This design was run with a modified .lib file in place of the original IHP SG13G2 PDK's. Gate delays, capacitances and power were changed (see the excerpt below), so these are not the results of the original IHP SG13G2. The PDK's .lef, .gds and wire RC files are unchanged.

**src/rtl/sobel_pkg.sv**
```systemverilog
// Shared types and defaults for the Sobel frame scheduler slice.
package sobel_pkg;

  localparam int unsigned IMG_WIDTH_DEF    = 1280;
  localparam int unsigned IMG_HEIGHT_DEF   = 720;
  localparam int unsigned COORD_W          = 16;
  localparam int unsigned EDGE_ADDR_W      = 20;
  localparam int unsigned DONE_TIMEOUT_DEF = 64;
  localparam int unsigned MAX_WR_BURST_DEF = 8;

  typedef logic [COORD_W-1:0]     coord_t;
  typedef logic [EDGE_ADDR_W-1:0] edge_addr_t;

  typedef enum logic [2:0] {
    IDLE,
    ISSUE,
    WAIT,
    STORE,
    DONE
  } sched_state_t;

endpackage

```
**src/rtl/sobel_frame_scheduler_if.sv**
```systemverilog
// Control, engine, loader and edge-map signals of the frame scheduler.
interface sobel_frame_scheduler_if;
  import sobel_pkg::*;

  logic       frame_start;
  logic       frame_abort;
  logic       busy;
  logic       frame_done;
  logic       timeout_err;
  coord_t     x_center;
  coord_t     y_center;
  logic       sob_start;
  logic       sob_done;
  logic       sob_edge;
  logic       wr_req;
  logic       wr_gnt;
  logic       edge_wr_en;
  edge_addr_t edge_wr_addr;
  logic       edge_wr_data;

  modport master (
    output frame_start, frame_abort, sob_done, sob_edge, wr_req,
    input  busy, frame_done, timeout_err, x_center, y_center, sob_start,
           wr_gnt, edge_wr_en, edge_wr_addr, edge_wr_data
  );

  modport slave (
    input  frame_start, frame_abort, sob_done, sob_edge, wr_req,
    output busy, frame_done, timeout_err, x_center, y_center, sob_start,
           wr_gnt, edge_wr_en, edge_wr_addr, edge_wr_data
  );

endinterface

```
**src/rtl/sobel_raster_counter.sv**
```systemverilog
// Raster (x,y) walker with a running linear address, so y*W+x needs no multiplier.
module sobel_raster_counter
  import sobel_pkg::*;
#(
  parameter int unsigned IMG_WIDTH  = IMG_WIDTH_DEF,
  parameter int unsigned IMG_HEIGHT = IMG_HEIGHT_DEF
) (
  input  logic       clk,
  input  logic       reset,
  input  logic       i_clear,
  input  logic       i_inc,
  output coord_t     o_x,
  output coord_t     o_y,
  output edge_addr_t o_lin_addr,
  output logic       o_last_c
);

  coord_t     r_x;
  coord_t     r_y;
  edge_addr_t r_lin_addr;
  logic       w_x_last;
  logic       w_y_last;

  assign w_x_last = (r_x == COORD_W'(IMG_WIDTH - 1));
  assign w_y_last = (r_y == COORD_W'(IMG_HEIGHT - 1));

  always_ff @(posedge clk) begin
    if (reset || i_clear) begin
      r_x        <= '0;
      r_y        <= '0;
      r_lin_addr <= '0;
    end else if (i_inc) begin
      r_lin_addr <= r_lin_addr + EDGE_ADDR_W'(1);
      if (w_x_last) begin
        r_x <= '0;
        r_y <= r_y + COORD_W'(1);
      end else begin
        r_x <= r_x + COORD_W'(1);
      end
    end
  end

  assign o_x        = r_x;
  assign o_y        = r_y;
  assign o_lin_addr = r_lin_addr;
  assign o_last_c   = w_x_last && w_y_last;

endmodule

```
**src/rtl/sobel_frame_scheduler.sv**
```systemverilog
// Frame-level scheduler for the Sobel engine: raster scan, edge-map writeback
// and frame-BRAM arbitration between the engine and the camera loader.
module sobel_frame_scheduler
  import sobel_pkg::*;
#(
  parameter int unsigned IMG_WIDTH    = IMG_WIDTH_DEF,
  parameter int unsigned IMG_HEIGHT   = IMG_HEIGHT_DEF,
  parameter int unsigned DONE_TIMEOUT = DONE_TIMEOUT_DEF,
  parameter int unsigned MAX_WR_BURST = MAX_WR_BURST_DEF
) (
  input logic                    clk,
  input logic                    reset,
  sobel_frame_scheduler_if.slave bus
);

  localparam int unsigned TMR_W = (DONE_TIMEOUT > 1) ? $clog2(DONE_TIMEOUT) : 1;
  localparam int unsigned BST_W = $clog2(MAX_WR_BURST + 1);

  sched_state_t      r_state;
  logic [BST_W-1:0]  r_burst;
  logic [TMR_W-1:0]  r_timer;
  logic              r_edge;
  logic              r_timeout_err;

  sched_state_t      w_state_nxt;
  logic [BST_W-1:0]  w_burst_nxt;
  logic [TMR_W-1:0]  w_timer_nxt;
  logic              w_edge_nxt;
  logic              w_terr_nxt;
  logic              w_clear;
  logic              w_inc;
  logic              w_wr_gnt;
  logic              w_sob_start;
  logic              w_edge_wr_en;
  logic              w_frame_done;
  coord_t            w_x;
  coord_t            w_y;
  edge_addr_t        w_lin_addr;
  logic              w_last;

  sobel_raster_counter #(
    .IMG_WIDTH  (IMG_WIDTH),
    .IMG_HEIGHT (IMG_HEIGHT)
  ) u_raster (
    .clk        (clk),
    .reset      (reset),
    .i_clear    (w_clear),
    .i_inc      (w_inc),
    .o_x        (w_x),
    .o_y        (w_y),
    .o_lin_addr (w_lin_addr),
    .o_last_c   (w_last)
  );

  always_ff @(posedge clk) begin
    if (reset) begin
      r_state       <= IDLE;
      r_burst       <= '0;
      r_timer       <= '0;
      r_edge        <= 1'b0;
      r_timeout_err <= 1'b0;
    end else begin
      r_state       <= w_state_nxt;
      r_burst       <= w_burst_nxt;
      r_timer       <= w_timer_nxt;
      r_edge        <= w_edge_nxt;
      r_timeout_err <= w_terr_nxt;
    end
  end

  // Abort takes priority in every busy state; the loader only sees grants in IDLE/ISSUE.
  always_comb begin
    w_state_nxt  = r_state;
    w_burst_nxt  = r_burst;
    w_timer_nxt  = r_timer;
    w_edge_nxt   = r_edge;
    w_terr_nxt   = r_timeout_err;
    w_clear      = 1'b0;
    w_inc        = 1'b0;
    w_wr_gnt     = 1'b0;
    w_sob_start  = 1'b0;
    w_edge_wr_en = 1'b0;
    w_frame_done = 1'b0;

    unique case (r_state)
      IDLE: begin
        w_wr_gnt = bus.wr_req;
        if (bus.frame_start) begin
          w_state_nxt = ISSUE;
          w_clear     = 1'b1;
          w_terr_nxt  = 1'b0;
          w_burst_nxt = '0;
        end
      end
      ISSUE: begin
        if (bus.frame_abort) begin
          w_state_nxt = IDLE;
        end else if (bus.wr_req && (r_burst < BST_W'(MAX_WR_BURST))) begin
          w_wr_gnt    = 1'b1;
          w_burst_nxt = r_burst + BST_W'(1);
        end else begin
          w_sob_start = 1'b1;
          w_burst_nxt = '0;
          w_timer_nxt = '0;
          w_state_nxt = WAIT;
        end
      end
      WAIT: begin
        if (bus.frame_abort) begin
          w_state_nxt = IDLE;
        end else if (bus.sob_done) begin
          w_edge_nxt  = bus.sob_edge;
          w_state_nxt = STORE;
        end else if (r_timer == TMR_W'(DONE_TIMEOUT - 1)) begin
          w_terr_nxt  = 1'b1;
          w_edge_nxt  = 1'b0;
          w_state_nxt = STORE;
        end else begin
          w_timer_nxt = r_timer + TMR_W'(1);
        end
      end
      STORE: begin
        if (bus.frame_abort) begin
          w_state_nxt = IDLE;
        end else begin
          w_edge_wr_en = 1'b1;
          if (w_last) begin
            w_state_nxt = DONE;
          end else begin
            w_inc       = 1'b1;
            w_state_nxt = ISSUE;
          end
        end
      end
      DONE: begin
        w_frame_done = !bus.frame_abort;
        w_state_nxt  = IDLE;
      end
      default: w_state_nxt = IDLE;
    endcase
  end

  assign bus.busy         = (r_state != IDLE);
  assign bus.frame_done   = w_frame_done;
  assign bus.timeout_err  = r_timeout_err;
  assign bus.x_center     = w_x;
  assign bus.y_center     = w_y;
  assign bus.sob_start    = w_sob_start;
  assign bus.wr_gnt       = w_wr_gnt;
  assign bus.edge_wr_en   = w_edge_wr_en;
  assign bus.edge_wr_addr = w_lin_addr;
  assign bus.edge_wr_data = r_edge;

endmodule

```
**src/flat_wrapper.sv**
```systemverilog
// flat-port wrapper written by rule: the top's interface ports become plain ports
module sobel_frame_scheduler_flat import sobel_pkg::*;
#(
  parameter int unsigned IMG_WIDTH    = IMG_WIDTH_DEF,
  parameter int unsigned IMG_HEIGHT   = IMG_HEIGHT_DEF,
  parameter int unsigned DONE_TIMEOUT = DONE_TIMEOUT_DEF,
  parameter int unsigned MAX_WR_BURST = MAX_WR_BURST_DEF
)
  (clk, reset, bus_frame_start, bus_frame_abort, bus_sob_done, bus_sob_edge, bus_wr_req, bus_busy, bus_frame_done, bus_timeout_err, bus_x_center, bus_y_center, bus_sob_start, bus_wr_gnt, bus_edge_wr_en, bus_edge_wr_addr, bus_edge_wr_data);
  sobel_frame_scheduler_if bus_i ();
  input logic clk;
  input logic reset;
  input wire logic [$bits(bus_i.frame_start)-1:0] bus_frame_start;
  input wire logic [$bits(bus_i.frame_abort)-1:0] bus_frame_abort;
  input wire logic [$bits(bus_i.sob_done)-1:0] bus_sob_done;
  input wire logic [$bits(bus_i.sob_edge)-1:0] bus_sob_edge;
  input wire logic [$bits(bus_i.wr_req)-1:0] bus_wr_req;
  output wire logic [$bits(bus_i.busy)-1:0] bus_busy;
  output wire logic [$bits(bus_i.frame_done)-1:0] bus_frame_done;
  output wire logic [$bits(bus_i.timeout_err)-1:0] bus_timeout_err;
  output wire logic [$bits(bus_i.x_center)-1:0] bus_x_center;
  output wire logic [$bits(bus_i.y_center)-1:0] bus_y_center;
  output wire logic [$bits(bus_i.sob_start)-1:0] bus_sob_start;
  output wire logic [$bits(bus_i.wr_gnt)-1:0] bus_wr_gnt;
  output wire logic [$bits(bus_i.edge_wr_en)-1:0] bus_edge_wr_en;
  output wire logic [$bits(bus_i.edge_wr_addr)-1:0] bus_edge_wr_addr;
  output wire logic [$bits(bus_i.edge_wr_data)-1:0] bus_edge_wr_data;
  assign bus_i.frame_start = bus_frame_start;
  assign bus_i.frame_abort = bus_frame_abort;
  assign bus_i.sob_done = bus_sob_done;
  assign bus_i.sob_edge = bus_sob_edge;
  assign bus_i.wr_req = bus_wr_req;
  assign bus_busy = bus_i.busy;
  assign bus_frame_done = bus_i.frame_done;
  assign bus_timeout_err = bus_i.timeout_err;
  assign bus_x_center = bus_i.x_center;
  assign bus_y_center = bus_i.y_center;
  assign bus_sob_start = bus_i.sob_start;
  assign bus_wr_gnt = bus_i.wr_gnt;
  assign bus_edge_wr_en = bus_i.edge_wr_en;
  assign bus_edge_wr_addr = bus_i.edge_wr_addr;
  assign bus_edge_wr_data = bus_i.edge_wr_data;
  sobel_frame_scheduler #(.IMG_WIDTH(IMG_WIDTH), .IMG_HEIGHT(IMG_HEIGHT), .DONE_TIMEOUT(DONE_TIMEOUT), .MAX_WR_BURST(MAX_WR_BURST)) u_core (.clk(clk), .reset(reset), .bus(bus_i));
endmodule
```
**config.mk**
```make
export PLATFORM = ihp-sg13g2
export DESIGN_NAME = sobel_frame_scheduler_flat
export DESIGN_NICKNAME = d
export VERILOG_FILES = /design/src/rtl/sobel_pkg.sv /design/src/rtl/sobel_frame_scheduler_if.sv /design/src/rtl/sobel_raster_counter.sv /design/src/rtl/sobel_frame_scheduler.sv /design/src/flat_wrapper.sv
export SDC_FILE = /design/constraint.sdc
export NUM_CORES = 1
export LEC_CHECK = 0
export ABC_AREA = 1
export BUFFER_PORTS_ARGS = -buffer_cell sg13g2_buf_2
export CAP_MARGIN = 20
export CELL_PAD_IN_SITES_DETAIL_PLACEMENT = 1
export CELL_PAD_IN_SITES_GLOBAL_PLACEMENT = 1
export CORE_ASPECT_RATIO = 1.1
export CORE_MARGIN = 18
export CORE_UTILIZATION = 47
export DETAILED_ROUTE_END_ITERATION = 6
export LIB_FILES = /design/modified/sg13g2_stdcell_typ_1p20V_25C.lib
export PLACE_DENSITY_LB_ADDON = 0.3
export SYNTH_ARGS = -nofsm -noshare
export SYNTH_HDL_FRONTEND = slang
export SYNTH_HIERARCHICAL = 1
export SYNTH_SLANG_ARGS = --single-unit
```
**constraint.sdc**
```tcl
create_clock -name clk -period 3.4 [get_ports clk]
set_input_delay 0.68 -clock clk [delete_from_list [all_inputs] [get_ports clk]]
set_output_delay 0.68 -clock clk [all_outputs]
set_load 0.005 [all_outputs]
```
**ihp-sg13g2_excerpts/config.mk**
```make
# Some lines of ihp-sg13g2/config.mk
# A value set with ?= is a default, which the design's own settings replace.
export DONT_USE_CELLS += \
sg13g2_lgcp_1 \
sg13g2_sighold \
sg13g2_slgcp_1 \
sg13g2_dfrbp_2
export CORE_MARGIN ?= 17.5
export PLACE_DENSITY ?= 0.65
export MIN_ROUTING_LAYER    ?= Metal2
export MAX_ROUTING_LAYER    ?= Metal5
```
**ihp-sg13g2_excerpts/tech.lef**
```lef
# Some lines of ihp-sg13g2/lef/sg13g2_tech.lef
LAYER Metal2
  TYPE ROUTING ;
  DIRECTION VERTICAL ;
  PITCH 0.48 ;
  WIDTH 0.20 ;
END Metal2
LAYER Metal3
  TYPE ROUTING ;
  DIRECTION HORIZONTAL ;
  PITCH 0.42 ;
  WIDTH 0.20 ;
END Metal3
LAYER Metal4
  TYPE ROUTING ;
  DIRECTION VERTICAL ;
  PITCH 0.48 ;
  WIDTH 0.20 ;
END Metal4
LAYER Metal5
  TYPE ROUTING ;
  DIRECTION HORIZONTAL ;
  PITCH 0.42 ;
  WIDTH 0.20 ;
END Metal5
# Some lines of ihp-sg13g2/lef/sg13g2_stdcell.lef
SITE CoreSite
  CLASS CORE ;
  SIZE 0.48 BY 3.78 ;
END CoreSite
```
**ihp-sg13g2_excerpts/setRC.tcl**
```tcl
# Some lines of ihp-sg13g2/setRC.tcl
# kohm/um and pF/um, for estimates until the routed wires are extracted.
set_layer_rc -layer Metal2 -resistance 2.53519E-03 -capacitance 1.69121E-04
set_layer_rc -layer Metal3 -resistance 1.54329E-03 -capacitance 1.82832E-04
set_layer_rc -layer Metal4 -resistance 6.31424E-04 -capacitance 1.66454E-04
set_layer_rc -layer Metal5 -resistance 6.84051E-04 -capacitance 8.57431E-05
set_wire_rc -signal -resistance 2.07259E-03 -capacitance 1.73072E-04
set_wire_rc -clock -resistance 2.48603E-03 -capacitance 1.44812E-04
```
**ihp-sg13g2_excerpts/modified/cells.lib**
```liberty
/* Modified .lib (not the original IHP SG13G2 values) */
/* An excerpt, not the whole library; the values are the modified ones that the flow read. Cells:
   for some kinds of gate, the type with the most instances after synthesis (run 1). It also covers
   part of the worst setup path after synthesis (run 1). Delay tables are given for some arcs of
   that path, cut to the rows and columns near its slews and loads. The other tables are samples,
   cut to their first index points. Everything else is left out. */
/* /design/modified/sg13g2_stdcell_typ_1p20V_25C.lib (modified) */
library (sg13g2_stdcell_typ_1p20V_25C) {
  delay_model : table_lookup;
  capacitive_load_unit (1,pf);
  leakage_power_unit : "1pW";
  time_unit : "1ns";
  voltage_unit : "1V";
  nom_voltage : 1.2;
  power_lut_template (POWER_7x7ds1) {
    variable_1 : input_transition_time;
    variable_2 : total_output_net_capacitance;
  }
  lu_table_template (TIMING_DELAY_7x7ds1) {
    variable_1 : input_net_transition;
    variable_2 : total_output_net_capacitance;
  }
  power_lut_template (passive_POWER_7x1ds1) {
    variable_1 : input_transition_time;
  }
  cell (sg13g2_a21oi_1) {
    area : 9.072;
    cell_leakage_power : 76.6996;
    pin (Y) {
      direction : "output";
      function : "!((A1*A2)+B1)";
      max_capacitance : 0.3;
      timing () {
        related_pin : "A1";
        timing_sense : negative_unate;
        timing_type : combinational;
        cell_fall (TIMING_DELAY_7x7ds1) {
          index_1 ("0.0966, 0.174");
          index_2 ("0.001, 0.0234");
          values ( \
            "0.0796138, 0.204493", \
            "0.100765, 0.247354" \
          );
        }
      }
    }
    pin (A1) {
      direction : "input";
      capacitance : 0.00397837;
      rise_capacitance : 0.00394141;
      fall_capacitance : 0.00401533;
    }
    pin (A2) {
      direction : "input";
      capacitance : 0.00402533;
      rise_capacitance : 0.00408648;
      fall_capacitance : 0.00396417;
    }
    pin (B1) {
      direction : "input";
      capacitance : 0.00379934;
      rise_capacitance : 0.00389242;
      fall_capacitance : 0.00370628;
    }
  }
  cell (sg13g2_and2_1) {
    area : 9.072;
    cell_leakage_power : 136.234;
    pin (X) {
      direction : "output";
      function : "(A*B)";
      max_capacitance : 0.3;
    }
    pin (A) {
      direction : "input";
      capacitance : 0.00310192;
      rise_capacitance : 0.00310413;
      fall_capacitance : 0.0030997;
    }
    pin (B) {
      direction : "input";
      capacitance : 0.00309407;
      rise_capacitance : 0.00315919;
      fall_capacitance : 0.00302894;
    }
  }
  cell (sg13g2_and3_2) {
    area : 12.7008;
    pin (X) {
      direction : "output";
      function : "(A*B*C)";
      max_capacitance : 0.6;
      timing () {
        related_pin : "A";
        timing_sense : positive_unate;
        timing_type : combinational;
        cell_rise (TIMING_DELAY_7x7ds1) {
          index_1 ("0.174, 0.3294, 0.6408");
          index_2 ("0.001, 0.0468, 0.078");
          values ( \
            "0.158476, 0.241113, 0.282587", \
            "0.196666, 0.282714, 0.324504", \
            "0.251815, 0.344855, 0.386224" \
          );
        }
      }
    }
    pin (A) {
      direction : "input";
      capacitance : 0.00311644;
      rise_capacitance : 0.00311189;
      fall_capacitance : 0.00312099;
    }
    pin (B) {
      direction : "input";
      capacitance : 0.00307923;
      rise_capacitance : 0.00313641;
      fall_capacitance : 0.00302205;
    }
    pin (C) {
      direction : "input";
      capacitance : 0.00308396;
      rise_capacitance : 0.00315487;
      fall_capacitance : 0.00301306;
    }
  }
  cell (sg13g2_buf_1) {
    area : 7.2576;
    cell_leakage_power : 107.007;
    pin (X) {
      direction : "output";
      function : "A";
      max_capacitance : 0.3;
      timing () {
        related_pin : "A";
        timing_sense : positive_unate;
        timing_type : combinational;
        cell_rise (TIMING_DELAY_7x7ds1) {
          index_1 ("0.0186, 0.0966, 0.174");
          index_2 ("0.001, 0.0234, 0.039");
          values ( \
            "0.053677, 0.12454, 0.171602", \
            "0.0896122, 0.161166, 0.208305", \
            "0.112091, 0.184441, 0.23149" \
          );
        }
      }
    }
    pin (A) {
      direction : "input";
      capacitance : 0.00282924;
      rise_capacitance : 0.00286591;
      fall_capacitance : 0.00279256;
    }
  }
  cell (sg13g2_dfrbpq_1) {
    area : 48.9888;
    cell_leakage_power : 602.409;
    pin (Q) {
      direction : "output";
      function : "IQ";
      max_capacitance : 0.3;
      timing () {
        related_pin : "CLK";
        timing_sense : non_unate;
        timing_type : rising_edge;
        cell_rise (TIMING_DELAY_7x7ds1) {
          index_1 ("0.0186, 0.0966, 0.174");
          index_2 ("0.001, 0.0234");
          values ( \
            "0.137555, 0.194969", \
            "0.170617, 0.228538", \
            "0.193206, 0.25102" \
          );
        }
      }
    }
    pin (CLK) {
      direction : "input";
      capacitance : 0.00315744;
      rise_capacitance : 0.00338506;
      fall_capacitance : 0.00289187;
      internal_power () {
        rise_power (passive_POWER_7x1ds1) {
          index_1 ("0.0186, 0.0966, 0.174");
          values ( \
            "0.0119305, 0.0115133, 0.0115419" \
          );
        }
      }
    }
    pin (D) {
      direction : "input";
      capacitance : 0.00161837;
      rise_capacitance : 0.00160686;
      fall_capacitance : 0.00162988;
    }
    pin (RESET_B) {
      direction : "input";
      capacitance : 0.00579879;
      rise_capacitance : 0.00581011;
      fall_capacitance : 0.00578935;
    }
    ff (IQ,IQN) {
      clear : "RESET_B'";
      clocked_on : "CLK";
      next_state : "D";
    }
  }
  cell (sg13g2_inv_1) {
    area : 5.4432;
    cell_leakage_power : 69.9336;
    pin (Y) {
      direction : "output";
      function : "!(A)";
      max_capacitance : 0.3;
      timing () {
        related_pin : "A";
        timing_sense : negative_unate;
        timing_type : combinational;
        cell_rise (TIMING_DELAY_7x7ds1) {
          index_1 ("0.0186, 0.0966, 0.174");
          index_2 ("0.0234, 0.039");
          values ( \
            "0.104423, 0.157609", \
            "0.156676, 0.211981", \
            "0.198067, 0.259822" \
          );
        }
      }
      internal_power () {
        related_pin : "A";
        rise_power (POWER_7x7ds1) {
          index_1 ("0.0186, 0.0966");
          index_2 ("0.001, 0.0234");
          values ( \
            "0.00107804, 0.0013863", \
            "0.00107772, 0.0012147" \
          );
        }
      }
    }
    pin (A) {
      direction : "input";
      capacitance : 0.00346961;
      rise_capacitance : 0.00353223;
      fall_capacitance : 0.00340701;
    }
  }
  cell (sg13g2_nand2_1) {
    area : 7.2576;
    cell_leakage_power : 55.247;
    pin (Y) {
      direction : "output";
      function : "!(A*B)";
      max_capacitance : 0.3;
    }
    pin (A) {
      direction : "input";
      capacitance : 0.00317452;
      rise_capacitance : 0.0032204;
      fall_capacitance : 0.00312864;
    }
    pin (B) {
      direction : "input";
      capacitance : 0.00327593;
      rise_capacitance : 0.00340563;
      fall_capacitance : 0.00314622;
    }
  }
  cell (sg13g2_nand2b_1) {
    area : 9.072;
    pin (Y) {
      direction : "output";
      function : "!(!A_N*B)";
      max_capacitance : 0.3;
      timing () {
        related_pin : "B";
        timing_sense : negative_unate;
        timing_type : combinational;
        cell_fall (TIMING_DELAY_7x7ds1) {
          index_1 ("0.3294, 0.6408");
          index_2 ("0.001, 0.0234, 0.039");
          values ( \
            "0.139131, 0.36966, 0.482822", \
            "0.175935, 0.487302, 0.626605" \
          );
        }
      }
    }
    pin (A_N) {
      direction : "input";
      capacitance : 0.0024664;
      rise_capacitance : 0.00249931;
      fall_capacitance : 0.00243349;
    }
    pin (B) {
      direction : "input";
      capacitance : 0.00332791;
      rise_capacitance : 0.00345808;
      fall_capacitance : 0.00319774;
    }
  }
  cell (sg13g2_nor2_1) {
    area : 7.2576;
    cell_leakage_power : 59.7049;
    pin (Y) {
      direction : "output";
      function : "!(A+B)";
      max_capacitance : 0.3;
      internal_power () {
        related_pin : "B";
        rise_power (POWER_7x7ds1) {
          index_1 ("0.0186, 0.0966");
          index_2 ("0.001, 0.0234");
          values ( \
            "0.0019538, 0.00231924", \
            "0.00188083, 0.00209769" \
          );
        }
      }
    }
    pin (A) {
      direction : "input";
      capacitance : 0.00316231;
      rise_capacitance : 0.00313267;
      fall_capacitance : 0.00319195;
    }
    pin (B) {
      direction : "input";
      capacitance : 0.00303582;
      rise_capacitance : 0.00311248;
      fall_capacitance : 0.00295915;
    }
  }
  cell (sg13g2_nor2_2) {
    area : 10.8864;
    pin (Y) {
      direction : "output";
      function : "!(A+B)";
      max_capacitance : 0.3;
      timing () {
        related_pin : "B";
        timing_sense : negative_unate;
        timing_type : combinational;
        cell_rise (TIMING_DELAY_7x7ds1) {
          index_1 ("0.0186, 0.0966");
          index_2 ("0.001, 0.0234, 0.039");
          values ( \
            "0.0431747, 0.138051, 0.201515", \
            "0.071703, 0.185206, 0.250096" \
          );
        }
      }
    }
    pin (A) {
      direction : "input";
      capacitance : 0.00603545;
      rise_capacitance : 0.0059879;
      fall_capacitance : 0.006083;
    }
    pin (B) {
      direction : "input";
      capacitance : 0.00582849;
      rise_capacitance : 0.00598116;
      fall_capacitance : 0.00567581;
    }
  }
  cell (sg13g2_o21ai_1) {
    area : 9.072;
    cell_leakage_power : 130.439;
    pin (Y) {
      direction : "output";
      function : "!((A1+A2)*B1)";
      max_capacitance : 0.3;
      timing () {
        related_pin : "A1";
        timing_sense : negative_unate;
        timing_type : combinational;
        cell_rise (TIMING_DELAY_7x7ds1) {
          index_1 ("0.0186, 0.0966");
          index_2 ("0.001, 0.0234");
          values ( \
            "0.108283, 0.362276", \
            "0.154464, 0.414772" \
          );
        }
      }
    }
    pin (A1) {
      direction : "input";
      capacitance : 0.00377614;
      rise_capacitance : 0.00387988;
      fall_capacitance : 0.00367239;
    }
    pin (A2) {
      direction : "input";
      capacitance : 0.00374147;
      rise_capacitance : 0.00395084;
      fall_capacitance : 0.0035321;
    }
    pin (B1) {
      direction : "input";
      capacitance : 0.00359479;
      rise_capacitance : 0.00369557;
      fall_capacitance : 0.003494;
    }
  }
  cell (sg13g2_or4_1) {
    area : 14.5152;
    cell_leakage_power : 109.216;
    pin (X) {
      direction : "output";
      function : "(A+B+C+D)";
      max_capacitance : 0.3;
      timing () {
        related_pin : "D";
        timing_sense : positive_unate;
        timing_type : combinational;
        cell_fall (TIMING_DELAY_7x7ds1) {
          index_1 ("0.0186, 0.0966, 0.174");
          index_2 ("0.001, 0.0234");
          values ( \
            "0.122424, 0.197872", \
            "0.144921, 0.220677", \
            "0.165777, 0.24188" \
          );
        }
      }
    }
    pin (A) {
      direction : "input";
      capacitance : 0.00341596;
      rise_capacitance : 0.00343335;
      fall_capacitance : 0.00339858;
    }
    pin (B) {
      direction : "input";
      capacitance : 0.00329624;
      rise_capacitance : 0.00334257;
      fall_capacitance : 0.00324992;
    }
    pin (C) {
      direction : "input";
      capacitance : 0.00325299;
      rise_capacitance : 0.00332029;
      fall_capacitance : 0.00318571;
    }
    pin (D) {
      direction : "input";
      capacitance : 0.00314462;
      rise_capacitance : 0.00328227;
      fall_capacitance : 0.00300697;
    }
  }
  cell (sg13g2_tiehi) {
    area : 7.2576;
    cell_leakage_power : 51.6788;
    pin (L_HI) {
      direction : "output";
      function : "1";
    }
  }
  cell (sg13g2_xnor2_1) {
    area : 14.5152;
    cell_leakage_power : 186.976;
    pin (Y) {
      direction : "output";
      function : "!(A^B)";
      max_capacitance : 0.3;
      timing () {
        related_pin : "A";
        timing_sense : non_unate;
        timing_type : combinational;
        cell_rise (TIMING_DELAY_7x7ds1) {
          index_1 ("0.0186, 0.0966");
          index_2 ("0.001, 0.0234, 0.039");
          values ( \
            "0.0495005, 0.169638, 0.251476", \
            "0.0745634, 0.198911, 0.28108" \
          );
        }
      }
    }
    pin (A) {
      direction : "input";
      capacitance : 0.00590288;
      rise_capacitance : 0.00593773;
      fall_capacitance : 0.00586803;
    }
    pin (B) {
      direction : "input";
      capacitance : 0.00534273;
      rise_capacitance : 0.00536509;
      fall_capacitance : 0.00532036;
    }
  }
}
```
# results with the modified .lib
-- Use of the excerpt's cells after synthesis (run 1)
- instances and area (cell ; number ; total area (µm²)):
    dfrbpq_1 ; 67 ; 3282.2
    inv_1 ; 67 ; 364.7
    nor2_1 ; 50 ; 362.9
    a21oi_1 ; 31 ; 281.2
    nand2_1 ; 31 ; 225.0
    and2_1 ; 13 ; 117.9
    nand2b_1 ; 12 ; 108.9
    or4_1 ; 9 ; 130.6
    o21ai_1 ; 8 ; 72.6
    nor2_2 ; 7 ; 76.2
    buf_1 ; 5 ; 36.3
    xnor2_1 ; 2 ; 29.0
    and3_2 ; 2 ; 25.4
    tiehi ; 2 ; 14.5
    types not in the excerpt (22) ; 114 ; 1222.9
    all cells ; 420 ; 6350.4

-- Worst setup path after synthesis (run 1), arc by arc
OpenSTA, ideal clock, no wires.
- path type: input to register
- input arrival: 0.6800 ns
- arc by arc (cell ; arc ; edges ; slew at the input (ns) ; fanout ; load (pF) ; arc delay (ns)):
    nor4_1 ; B->Y ; fall->rise ; 0.0000 ; 3 ; 0.0115 ; 0.3203
    nand2b_1 ; B->Y ; rise->fall ; 0.3522 ; 2 ; 0.0065 ; 0.2002
    inv_1 ; A->Y ; fall->rise ; 0.1348 ; 10 ; 0.0325 ; 0.2113
    and3_2 ; A->X ; rise->rise ; 0.1870 ; 4 ; 0.0156 ; 0.1881
    nand2_2 ; A->Y ; rise->fall ; 0.0565 ; 1 ; 0.0067 ; 0.0767
    inv_2 ; A->Y ; fall->rise ; 0.0582 ; 3 ; 0.0125 ; 0.0566
    nand2_2 ; A->Y ; rise->fall ; 0.0487 ; 3 ; 0.0094 ; 0.0824
    or4_1 ; D->X ; fall->fall ; 0.0669 ; 5 ; 0.0151 ; 0.1840
    or4_1 ; D->X ; fall->fall ; 0.0703 ; 4 ; 0.0177 ; 0.1938
    nor2_2 ; B->Y ; fall->rise ; 0.0774 ; 4 ; 0.0141 ; 0.1285
    a21oi_1 ; A1->Y ; rise->fall ; 0.1163 ; 1 ; 0.0023 ; 0.0927
    nor2b_1 ; B_N->Y ; fall->fall ; 0.0600 ; 1 ; 0.0016 ; 0.1087
- arrival time: 2.5233 ns
- required time: 3.2923 ns
- path slack: 0.7690 ns

# results with the modified .lib
==> metrics.csv, run 1 <==
metric,value,unit
outcome,finished with violations,
failed_checks,max-fanout violations,
cellPowerDensity,224.6,nW/um^2
crit_start,u_core/u_raster/o_y[1],
io_pins,66,
synthTopCellsByCount,"dfrbpq_1 (67), inv_1 (67), nor2_1 (50), nor3_1 (34)",
ys.flop_type,dfrbpq_1,
stdcell_area,7951,um^2
synth.top_cell.area_share,0.5169,
wl_per_cell,21.85,um
first_pass_iters,4,
num_vias,3061,
start_kind,register,
grt_pass1_vias,3294,
cts_tree,built,
grtUsageTotal,0.08059,
n_antenna_cell,0,
coreArea,13350,um^2
p_sw_frac,0.1774,
maxCapViolations,0,
hp-start,u_core/r_burst[2],
die_w,146.8,um
fin_skew,0.003224,ns
ant_nets,0,
drt_iter0_drc,157,
synthTopCellsByArea,"dfrbpq_1 (52%), inv_1 (5.7%), nor2_1 (5.7%), nor3_1 (4.9%), a21oi_1 (4.4%)",
p_int,1.468,mW
tightest_slew,0.5228,ns
dieArea,23190,um^2
critPathKind,register to register,
fin_util,0.5954,
p_leak,285.5,nW
grt_max_degree,17,
drc,0,
cts_inserted_buffers,17,
drv_fanout,1,
ys_ff_latch,67,
clk_latency,0.40,ns
ctsHoldBuffers,0,
grt_first_pass_wirelength,20.73,mm
start_util,0.4755,
max_freq,0.3455,GHz
final-hold-violation-count,0,
postCtsSetupBuffers,0,
cp_max_fo,8,
holdCritPathClass,register to register,
clk_pin_slew,0.04,ns
setup_viol,0,
clockBufferDepth,2,
postRouteWirelength,12.76,mm
yosys.area.top_type,dfrbpq_1,
avgSynthCellArea,15.12,um^2
peakVddDrop,3193,uV
vias_per_cell,5.241,
port_buffers,65,
cts_sinks,67,
comb_power_share,0.041,
areaGrowthSynthToFinish,25.20,%
grt_antenna_before_repair,0,
taps,0,
p_clk_frac,0.308,
min_period,2.894,ns
power,1.785,mW
timing.setup.tns,0,ns
fp.dieH,157.9,um
worst_setup_path_end_kind,register,
place.gp.congestion,0.4887,
sequentialPowerShare,0.650,
power.net_switching,0.3167,mW
cp.arrival,3.17,ns
clock-root-buffer,buf_4,
rsz0062_at_grt,no,
yosys_warnings,5,
ctsHtreeMaxLevel,4,
dpl.hpwl,10.13,mm
synth_cells,420,
min_period_over_period,0.8513,
relSlewSlack,0.7915,
overflow,0,
netlist_area,6350,um^2
worst_ep_required_time,3.68,ns
num_rows,32,
ys_types,36,
fin_hold_ws,0.2999,ns
synth-seq-area-share,0.5169,
cts_resized,0,
fillers,945,
r2r_start,u_core/u_raster/o_y[1],
dpl_cell_area,7441,um^2
drive_gt1_frac,0.2243,
slew_violations,0,
nets,580,
-- final timing paths --
path	endpoint	slack (ns)	cells after the start
hold reg to reg	u_core/r_burst[2]	0.30	2
setup reg to reg	u_core/u_raster/o_lin_addr[13]	0.51	15
setup / recovery	u_core/u_raster/o_lin_addr[13]	0.51	15
hold / removal	u_core/r_burst[2]	0.30	2
-- power groups by stage --
stage | sequential (mW) | clock [mW] | combinational (mW)
6_report | 1.16 | 0.551 | 0.0739
3_3_place_gp | 1.17 | 0 | 0.0711
2_1_floorplan | 1.17 | 0 | 0.0520
3_5_place_dp | 1.17 | 0 | 0.0727
4_1_cts | 1.16 | 0.566 | 0.0732
5_1_grt | 1.16 | 0.601 | 0.0847
-- layer usage --
metal,up-vias,track usage,wire [um]
Metal5,-,0,0
Metal4,0,0,116
Metal3,25,0.1061,4745
Metal2,1367,0.2347,7897
Metal1,1669,-,-
-- final cells by class --
class	instances	area [um^2]	share of cell area
sequential	67	3282	0.4128
multi-input combinational	268	2540	0.3195
tie	67	486.3	0.06116
timing repair buffer	74	655.0	0.08238
clock buffer	30	509.8	0.06413
inverter	78	477.2	0.06002
-- cells in the final DEF, fill, tap and decap left out, types with 3 or more instances in the layout --
| cell | instances |
|---|---|
| nor2_2 | 7 |
| and2_1 | 13 |
| buf_8 | 16 |
| and3_1 | 7 |
| nand4_1 | 10 |
| nand3_1 | 10 |
| nand2_2 | 6 |
| nand2_1 | 31 |
| tiehi | 67 |
| nor2_1 | 50 |
| buf_1 | 9 |
| nor2b_1 | 6 |
| o21ai_1 | 8 |
| nor3_1 | 34 |
| nor4_1 | 4 |
| buf_2 | 78 |
| nor3_2 | 5 |
| or4_1 | 9 |
| inv_2 | 6 |
| dfrbpq_1 | 67 |
| a21oi_1 | 31 |
| or3_1 | 7 |
| inv_4 | 3 |
| nand2b_1 | 12 |
| inv_1 | 67 |
-- metrics by stage --
| stage | setup slack (ns) | instances |
|---|---|---|
| 3_3_place_gp | 0.6267 | 554 |
| 4_1_cts | 0.4968 | 584 |
| 3_5_place_dp | 0.5219 | 554 |
| 6_report | 0.5056 | 584 |
| 5_1_grt | 0.2340 | 584 |
| 2_1_floorplan | 0.7690 | 485 |
-- kinds of logic after synthesis --
family / share of synthesized area
simple gates: 0.3309
buf+inv: 0.08086
flops: 0.5169
compound gates: 0.06229
xor+xnor: 0.006857
other cells: 0.002286
-- registers in the layout, summed over array words and instances, names as in the netlist --
name,cells
u_core/r_state,3
u_core/r_burst,4
u_core/bus.timeout_err,1
u_core/r_timer,6
u_core/u_raster/o_x,16
u_core/u_raster/o_lin_addr,20
u_core/bus.edge_wr_data,1
u_core/u_raster/o_y,16
-- critical path, stage by stage (launching register included) --
cell and delay [ns]:
dfrbpq_1 0.22, nand4_1 0.30, inv_1 0.24, nand4_1 0.27
nor4_1 0.32, nand2b_1 0.23, inv_1 0.18, and3_2 0.15
nand2_2 0.06, inv_2 0.06, nand2_2 0.08, or4_1 0.13
or4_1 0.14, nor2_2 0.11, a21oi_1 0.11, nor2b_1 0.19
(Power assumes the default switching activity.)
==> run 2, diff against run 1 <==
- SYNTH_HIERARCHICAL: 1 -> not set
# results with the modified .lib
==> run 2 against run 1 <==
The flow still finishes with violations (max-fanout violations); sequential power hardly changed; sequential cell count stayed put; power is 1.0% lower; final cell count is 2.6% lower.
==> metrics.csv, run 2 <==
metric,value,unit,change
final-hold-violation-count,0,,unchanged
synthTopCellsByArea,"dfrbpq_1 (53%), nor2_1 (8.8%), nor3_1 (7.7%), and2_1 (4.4%), inv_1 (4.2%)",,
num_vias,2902,,-5.2%
synthTopCellsByCount,"nor2_1 (75), dfrbpq_1 (67), nor3_1 (52), inv_1 (47), and2_1 (30)",,
grt_antenna_before_repair,0,,unchanged
ant_nets,0,,unchanged
cts_resized,0,,unchanged
drv_fanout,1,,unchanged
cellPowerDensity,227.9,nW/um^2,+1.5%
hp-start,u_core.r_timer[5],,
num_rows,31,,-3.1%
ys.flop_type,dfrbpq_1,,
postRouteWirelength,12.20,mm,-4.4%
final_cell_mix,"buf_2 (80), nor2_1 (75), dfrbpq_1 (67), tiehi (67), nor3_1 (52)",,
ctsHtreeMaxLevel,4,,unchanged
first_pass_iters,4,,unchanged
wl_per_cell,21.44,um,-1.9%
clock-root-buffer,buf_4,,
grt_first_pass_wirelength,19.73,mm,-4.8%
taps,0,,unchanged
cp.arrival,1.89,ns,-1.28 ns
synth.top_cell.area_share,0.5330,,+0.01614
peakVddDrop,2735,uV,-14%
synth-seq-area-share,0.5330,,+0.01614
cp_max_fo,4,,-4
io_pins,66,,unchanged
sequentialPowerShare,0.654,,+0.004
relSlewSlack,0.8331,,+0.04164
ys_ff_latch,67,,unchanged
coreArea,12710,um^2,-4.8%
drc,0,,unchanged
slew_violations,0,,unchanged
final_common_cell,buf_2,,
dpl.hpwl,9.591,mm,-5.3%
avgSynthCellArea,15.21,um^2,+0.56%
place.gp.congestion,0.4863,,-0.49%
max_freq,0.3892,GHz,+13%
drive_gt1_frac,0.2408,,+0.01646
fp.dieH,156.1,um,-1.2%
worst_ep_required_time,2.72,ns,-0.96 ns
worst_setup_path_end_kind,output pin,,
comb_power_share,0.033,,-0.008
dieArea,22650,um^2,-2.3%
cts_inserted_buffers,17,,unchanged
failed_checks,max-fanout violations,,
vias_per_cell,5.100,,-2.7%
setup_viol,0,,unchanged
power.net_switching,0.3083,mW,-2.6%
fin_skew,0.003905,ns,+0.0006812 ns
netlist_area,6158,um^2,-3.0%
r2r_start,u_core.r_state[0],,
drt_iter0_drc,117,,-25%
p_clk_frac,0.313,,+0.005
tightest_slew,0.4184,ns,-0.1044 ns
start_util,0.4844,,+0.008898
n_antenna_cell,0,,unchanged
ys_types,30,,-17%
yosys_warnings,1,,-4
p_sw_frac,0.1745,,-0.002940
cts_sinks,67,,unchanged
min_period,2.569,ns,-0.3252 ns
timing.setup.tns,0,ns,unchanged
fillers,904,,-4.3%
largest_reg_flops,20,,unchanged
p_leak,260.1,nW,-8.9%
rsz0062_at_grt,no,,
grtUsageTotal,0.07786,,-0.002732
overflow,0,,unchanged
p_int,1.459,mW,-0.65%
layout.area.seq,3282,um^2,unchanged
port_buffers,65,,unchanged
yosys.area.top_type,dfrbpq_1,,
holdCritPathClass,register to register,,
grt_max_degree,17,,unchanged
clk_pin_slew,0.04,ns,about the same
maxCapViolations,0,,unchanged
synth_cells,405,,-3.6%
multi_input_area,2500,um^2,-1.6%
cts_tree,built,,
die_w,145.1,um,-1.2%
ctsHoldBuffers,0,,unchanged
dpl_cell_area,7245,um^2,-2.6%
clk_latency,0.41,ns,about the same
outcome,finished with violations,,
postCtsSetupBuffers,0,,unchanged
clockBufferDepth,2,,unchanged
areaGrowthSynthToFinish,25.93,%,
critPathKind,register to output pin,,
start_kind,register,,
min_period_over_period,0.7556,,-0.09565
yosysMostFrequentCell,nor2_1,,
grt_pass1_vias,3068,,-6.9%
nets,565,,-2.6%
crit_start,u_core.r_state[0],,
stdcell_area,7755,um^2,-2.5%
-- run 2: through the flow --
stage                     total power [mW]  hold WS (ns)  worst slack, ns  instances  utilization
after floorplan                      1.208        0.2669            1.237        471            -
after global placement               1.225        0.2802           0.8682        539       0.5699
after detailed placement             1.226        0.2898           0.8202        539       0.5699
after CTS                            1.779        0.3005           0.8468        569       0.6100
after global routing                 1.823        0.3174           0.5755        569       0.6100
final                                1.767        0.2962           0.8309        569       0.6100
-- run 2: final cells by class --
type / count / share of cell area
Timing Repair Buffer: 75 / 0.08587
Inverter: 54 / 0.04001
Tie cell: 67 / 0.06270
Sequential cell: 67 / 0.4233
Clock buffer: 30 / 0.06575
Multi-Input combinational cell: 276 / 0.3224
-- run 2: worst paths after layout --
check                                               to  slack [ns]  cells after the start
worst max-delay path                        bus_wr_gnt        0.83                      9
worst min-delay path                 u_core.r_timer[5]        0.30                      2
worst max register to register  u_core.u_raster.o_y[8]        1.39                     12
worst min register to register       u_core.r_timer[5]        0.30                      2
-- run 2: cell families after synthesis --
logic type                after synthesis  synth area share
and+or+nand+nor                       242            0.3533
DFF                                    67            0.5330
buffers and inverters                  61           0.05981
AOI/OAI and AO/OA                      31           0.04567
xor gates and xnor gates                3          0.007071
other                                   1          0.001179
-- run 2: worst max-delay path: stages (launching register included) --
cell and delay (ns):
dfrbpq_1 0.21, inv_4 0.06, nor3_1 0.13, inv_1 0.09, nor3_1 0.22, inv_1 0.08
nor2_1 0.25, inv_1 0.19, o21ai_1 0.12, buf_2 0.13
-- run 2: routing by layer --
layer	vias up	global-route usage	routed length, um
Metal5	-	0	0
Metal4	0	0	120
Metal3	17	0.1022	4534
Metal2	1288	0.2270	7544
Metal1	1597	-	-
-- run 2: power groups by stage --
stage	sequential (mW)	combinational [mW]	clock [mW]
2_1_floorplan	1.17	0.0387	0
3_3_place_gp	1.17	0.0548	0
3_5_place_dp	1.17	0.0562	0
4_1_cts	1.16	0.0568	0.567
5_1_grt	1.15	0.0666	0.602
6_report	1.16	0.0577	0.554
==> run 3, diff against run 2 <==
- CORE_UTILIZATION: 47 -> 40
- clock period: 3.4 -> 2.1 ns (I/O delays scaled with it)
# results with the modified .lib
==> run 3 against run 2 <==
The flow still finishes with violations (max-fanout violations); sequential power is 61% higher; first-iteration DRC count is 7.7% higher; clock power is 62% higher; register-to-register slack worse by 1.2 ns; hold slack worse by 0.081 ns; final cell count is 5.1% higher; core utilization is 8.2 points lower; combinational power is 68% higher; die area is 13% higher; non-clock buffer count is 29 higher; highest routed layer unchanged.
==> metrics.csv, run 3 (synthesis gave the netlist of run 2 again) <==
metric,value,unit,change
grt_antenna_before_repair,0,,unchanged
coreArea,15110,um^2,+19%
clk_pin_slew,0.04,ns,about the same
rsz0062_at_grt,yes,,
final-hold-violation-count,0,,unchanged
nets,594,,+5.1%
clk_latency,0.40,ns,about the same
fin_hold_ws,0.2151,ns,-0.08116 ns
slowest_stage,dfrbpq_1,,
min_period_over_period,0.9116,,
fin_util,0.5282,,-0.08184
cp_common_cell,inv_1,,
clockBufferDepth,2,,unchanged
timing.setup.tns,0,ns,unchanged
n_antenna_cell,0,,unchanged
worst_setup_path_end_kind,output pin,,
fp.dieH,166.1,um,+6.5%
cellPowerDensity,359.2,nW/um^2,+58%
place.gp.congestion,0.4879,,+0.33%
cp_max_fo,3,,-1
worst_ep_required_time,1.68,ns,-1.04 ns
taps,0,,unchanged
areaGrowthSynthToFinish,29.64,%,
postRouteWirelength,12.29,mm,+0.76%
fin_skew,0.003473,ns,-0.0004321 ns
cp.arrival,1.49,ns,-0.40 ns
finalWorstSetupSlack,0.1856,ns,-0.6453 ns
tightest_slew,0.2735,ns,-0.1448 ns
grt_max_degree,17,,unchanged
drt_iter0_drc,126,,+7.7%
crit_family,buffers and inverters,,
grt_first_pass_wirelength,20.35,mm,+3.2%
power,2.867,mW,+62%
cts_tree,built,,
min_period,1.914,ns,
peakVddDrop,11600,uV,+320%
final_common_cell,buf_2,,
grtUsageTotal,0.06874,,-0.009118
start_kind,register,,
cts_sinks,67,,unchanged
setup_viol,0,,unchanged
pre_cts_slack,-0.06022,ns,-0.8804 ns
wl_per_cell,20.56,um,-4.1%
drive_gt1_frac,0.2375,,-0.003315
failed_checks,max-fanout violations,,
path_buf_inv,5,,unchanged
start_util,0.4074,,-0.07700
max_freq,0.5224,GHz,
die_w,154.3,um,+6.3%
fillers,1115,,+23%
port_buffers,65,,unchanged
slew_violations,0,,unchanged
first_pass_iters,4,,unchanged
relSlewSlack,0.8909,,+0.05776
drv_fanout,1,,unchanged
maxCapViolations,0,,unchanged
critPathKind,register to output pin,,
largest_reg_flops,20,,unchanged
grt_pass1_vias,3206,,+4.5%
final_cell_mix,"buf_2 (81), nor2_1 (74), dfrbpq_1 (67), tiehi (67), nor3_1 (51)",,
ctsHtreeMaxLevel,4,,unchanged
cp_cell_sequence,"inv_4, nor3_1, inv_1, nor3_2, inv_1, nor2_2, inv_2, o21ai_1, buf_2",,
outcome,finished with violations,,
ant_nets,0,,unchanged
dpl.hpwl,9.952,mm,+3.8%
drc,0,,unchanged
io_pins,66,,unchanged
dieArea,25640,um^2,+13%
num_vias,2918,,+0.55%
p_leak,375.9,nW,+45%
cts_inserted_buffers,17,,unchanged
critPathMaxStageDelay,0.20,ns,-0.05 ns
holdCritPathClass,input port to register,,
clock-root-buffer,buf_4,,
vias_per_cell,4.880,,-4.3%
ctsHoldBuffers,0,,unchanged
overflow,0,,unchanged
num_rows,34,,+9.7%
==> run 3: cell count changes in the layout (fill, tap and decap cells not counted) <==
cell,before,now
nand2_2,13,14
nor2_1,75,74
nor3_2,4,5
buf_1,8,36
nor3_1,52,51
inv_2,6,7
nor2_2,5,6
inv_1,47,46
nand2_1,23,22
buf_2,80,81
==> run 3: layout make-up <==
type | count | area (um^2) | share of cell area
Timing Repair Buffer | 104 | 878.2 | 0.1100
Inverter | 54 | 312.1 | 0.03909
Clock buffer | 30 | 509.8 | 0.06386
Multi-Input combinational cell | 276 | 2515 | 0.3150
Tie cell | 67 | 486.3 | 0.06091
Sequential cell | 67 | 3282 | 0.4111
==> run 3: repair_timing <==
item | 4_1_cts | 5_1_grt
gates resized for setup | 0 | 4
setup buffers | 0 | 1
setup endpoints to repair | 0 | 5
==> run 3: per-stage QoR <==
stage                     instances  cell area [um^2]
after floorplan                 471              6637
after global placement          567              7450
after detailed placement        567              7450
after CTS                       597              7960
after global routing            598              7983
final                           598              7983
==> run 3: final timing paths <==
path,start,endpoint,slack (ns),cells past startpoint
max,u_core.r_state[0],bus_wr_gnt,0.19,9
min,reset,u_core.r_burst[3],0.22,2
max reg2reg,u_core.r_state[0],u_core.u_raster.o_x[15],0.23,14
min reg2reg,u_core.bus.timeout_err,u_core.bus.timeout_err,0.30,2
==> run 3: worst reg2reg max path: stages (launching register included) <==
cell      delay (ns)
dfrbpq_1        0.20
inv_4           0.05
nor4_2          0.27
buf_2           0.18
and2_1          0.10
nand2_2         0.08
inv_2           0.05
nand2_2         0.08
nor2_2          0.11
nand2_2         0.10
nor2b_2         0.10
and2_1          0.12
and2_1          0.11
nor2_1          0.07
nor3_2          0.13
==> run 3: power by group <==
| group | switching, mW | internal [mW] |
|---|---|---|
| combinational | 0.0766 | 0.0202 |
| clock | 0.425 | 0.474 |
| sequential | 0.00371 | 1.87 |
| total | 0.505 | 2.36 |
==> run 3: per-layer routing <==
layer	wire (um)	global-route usage
Metal3	4777	0.09517
Metal2	7387	0.1907
Metal5	0	0
Metal4	127	0
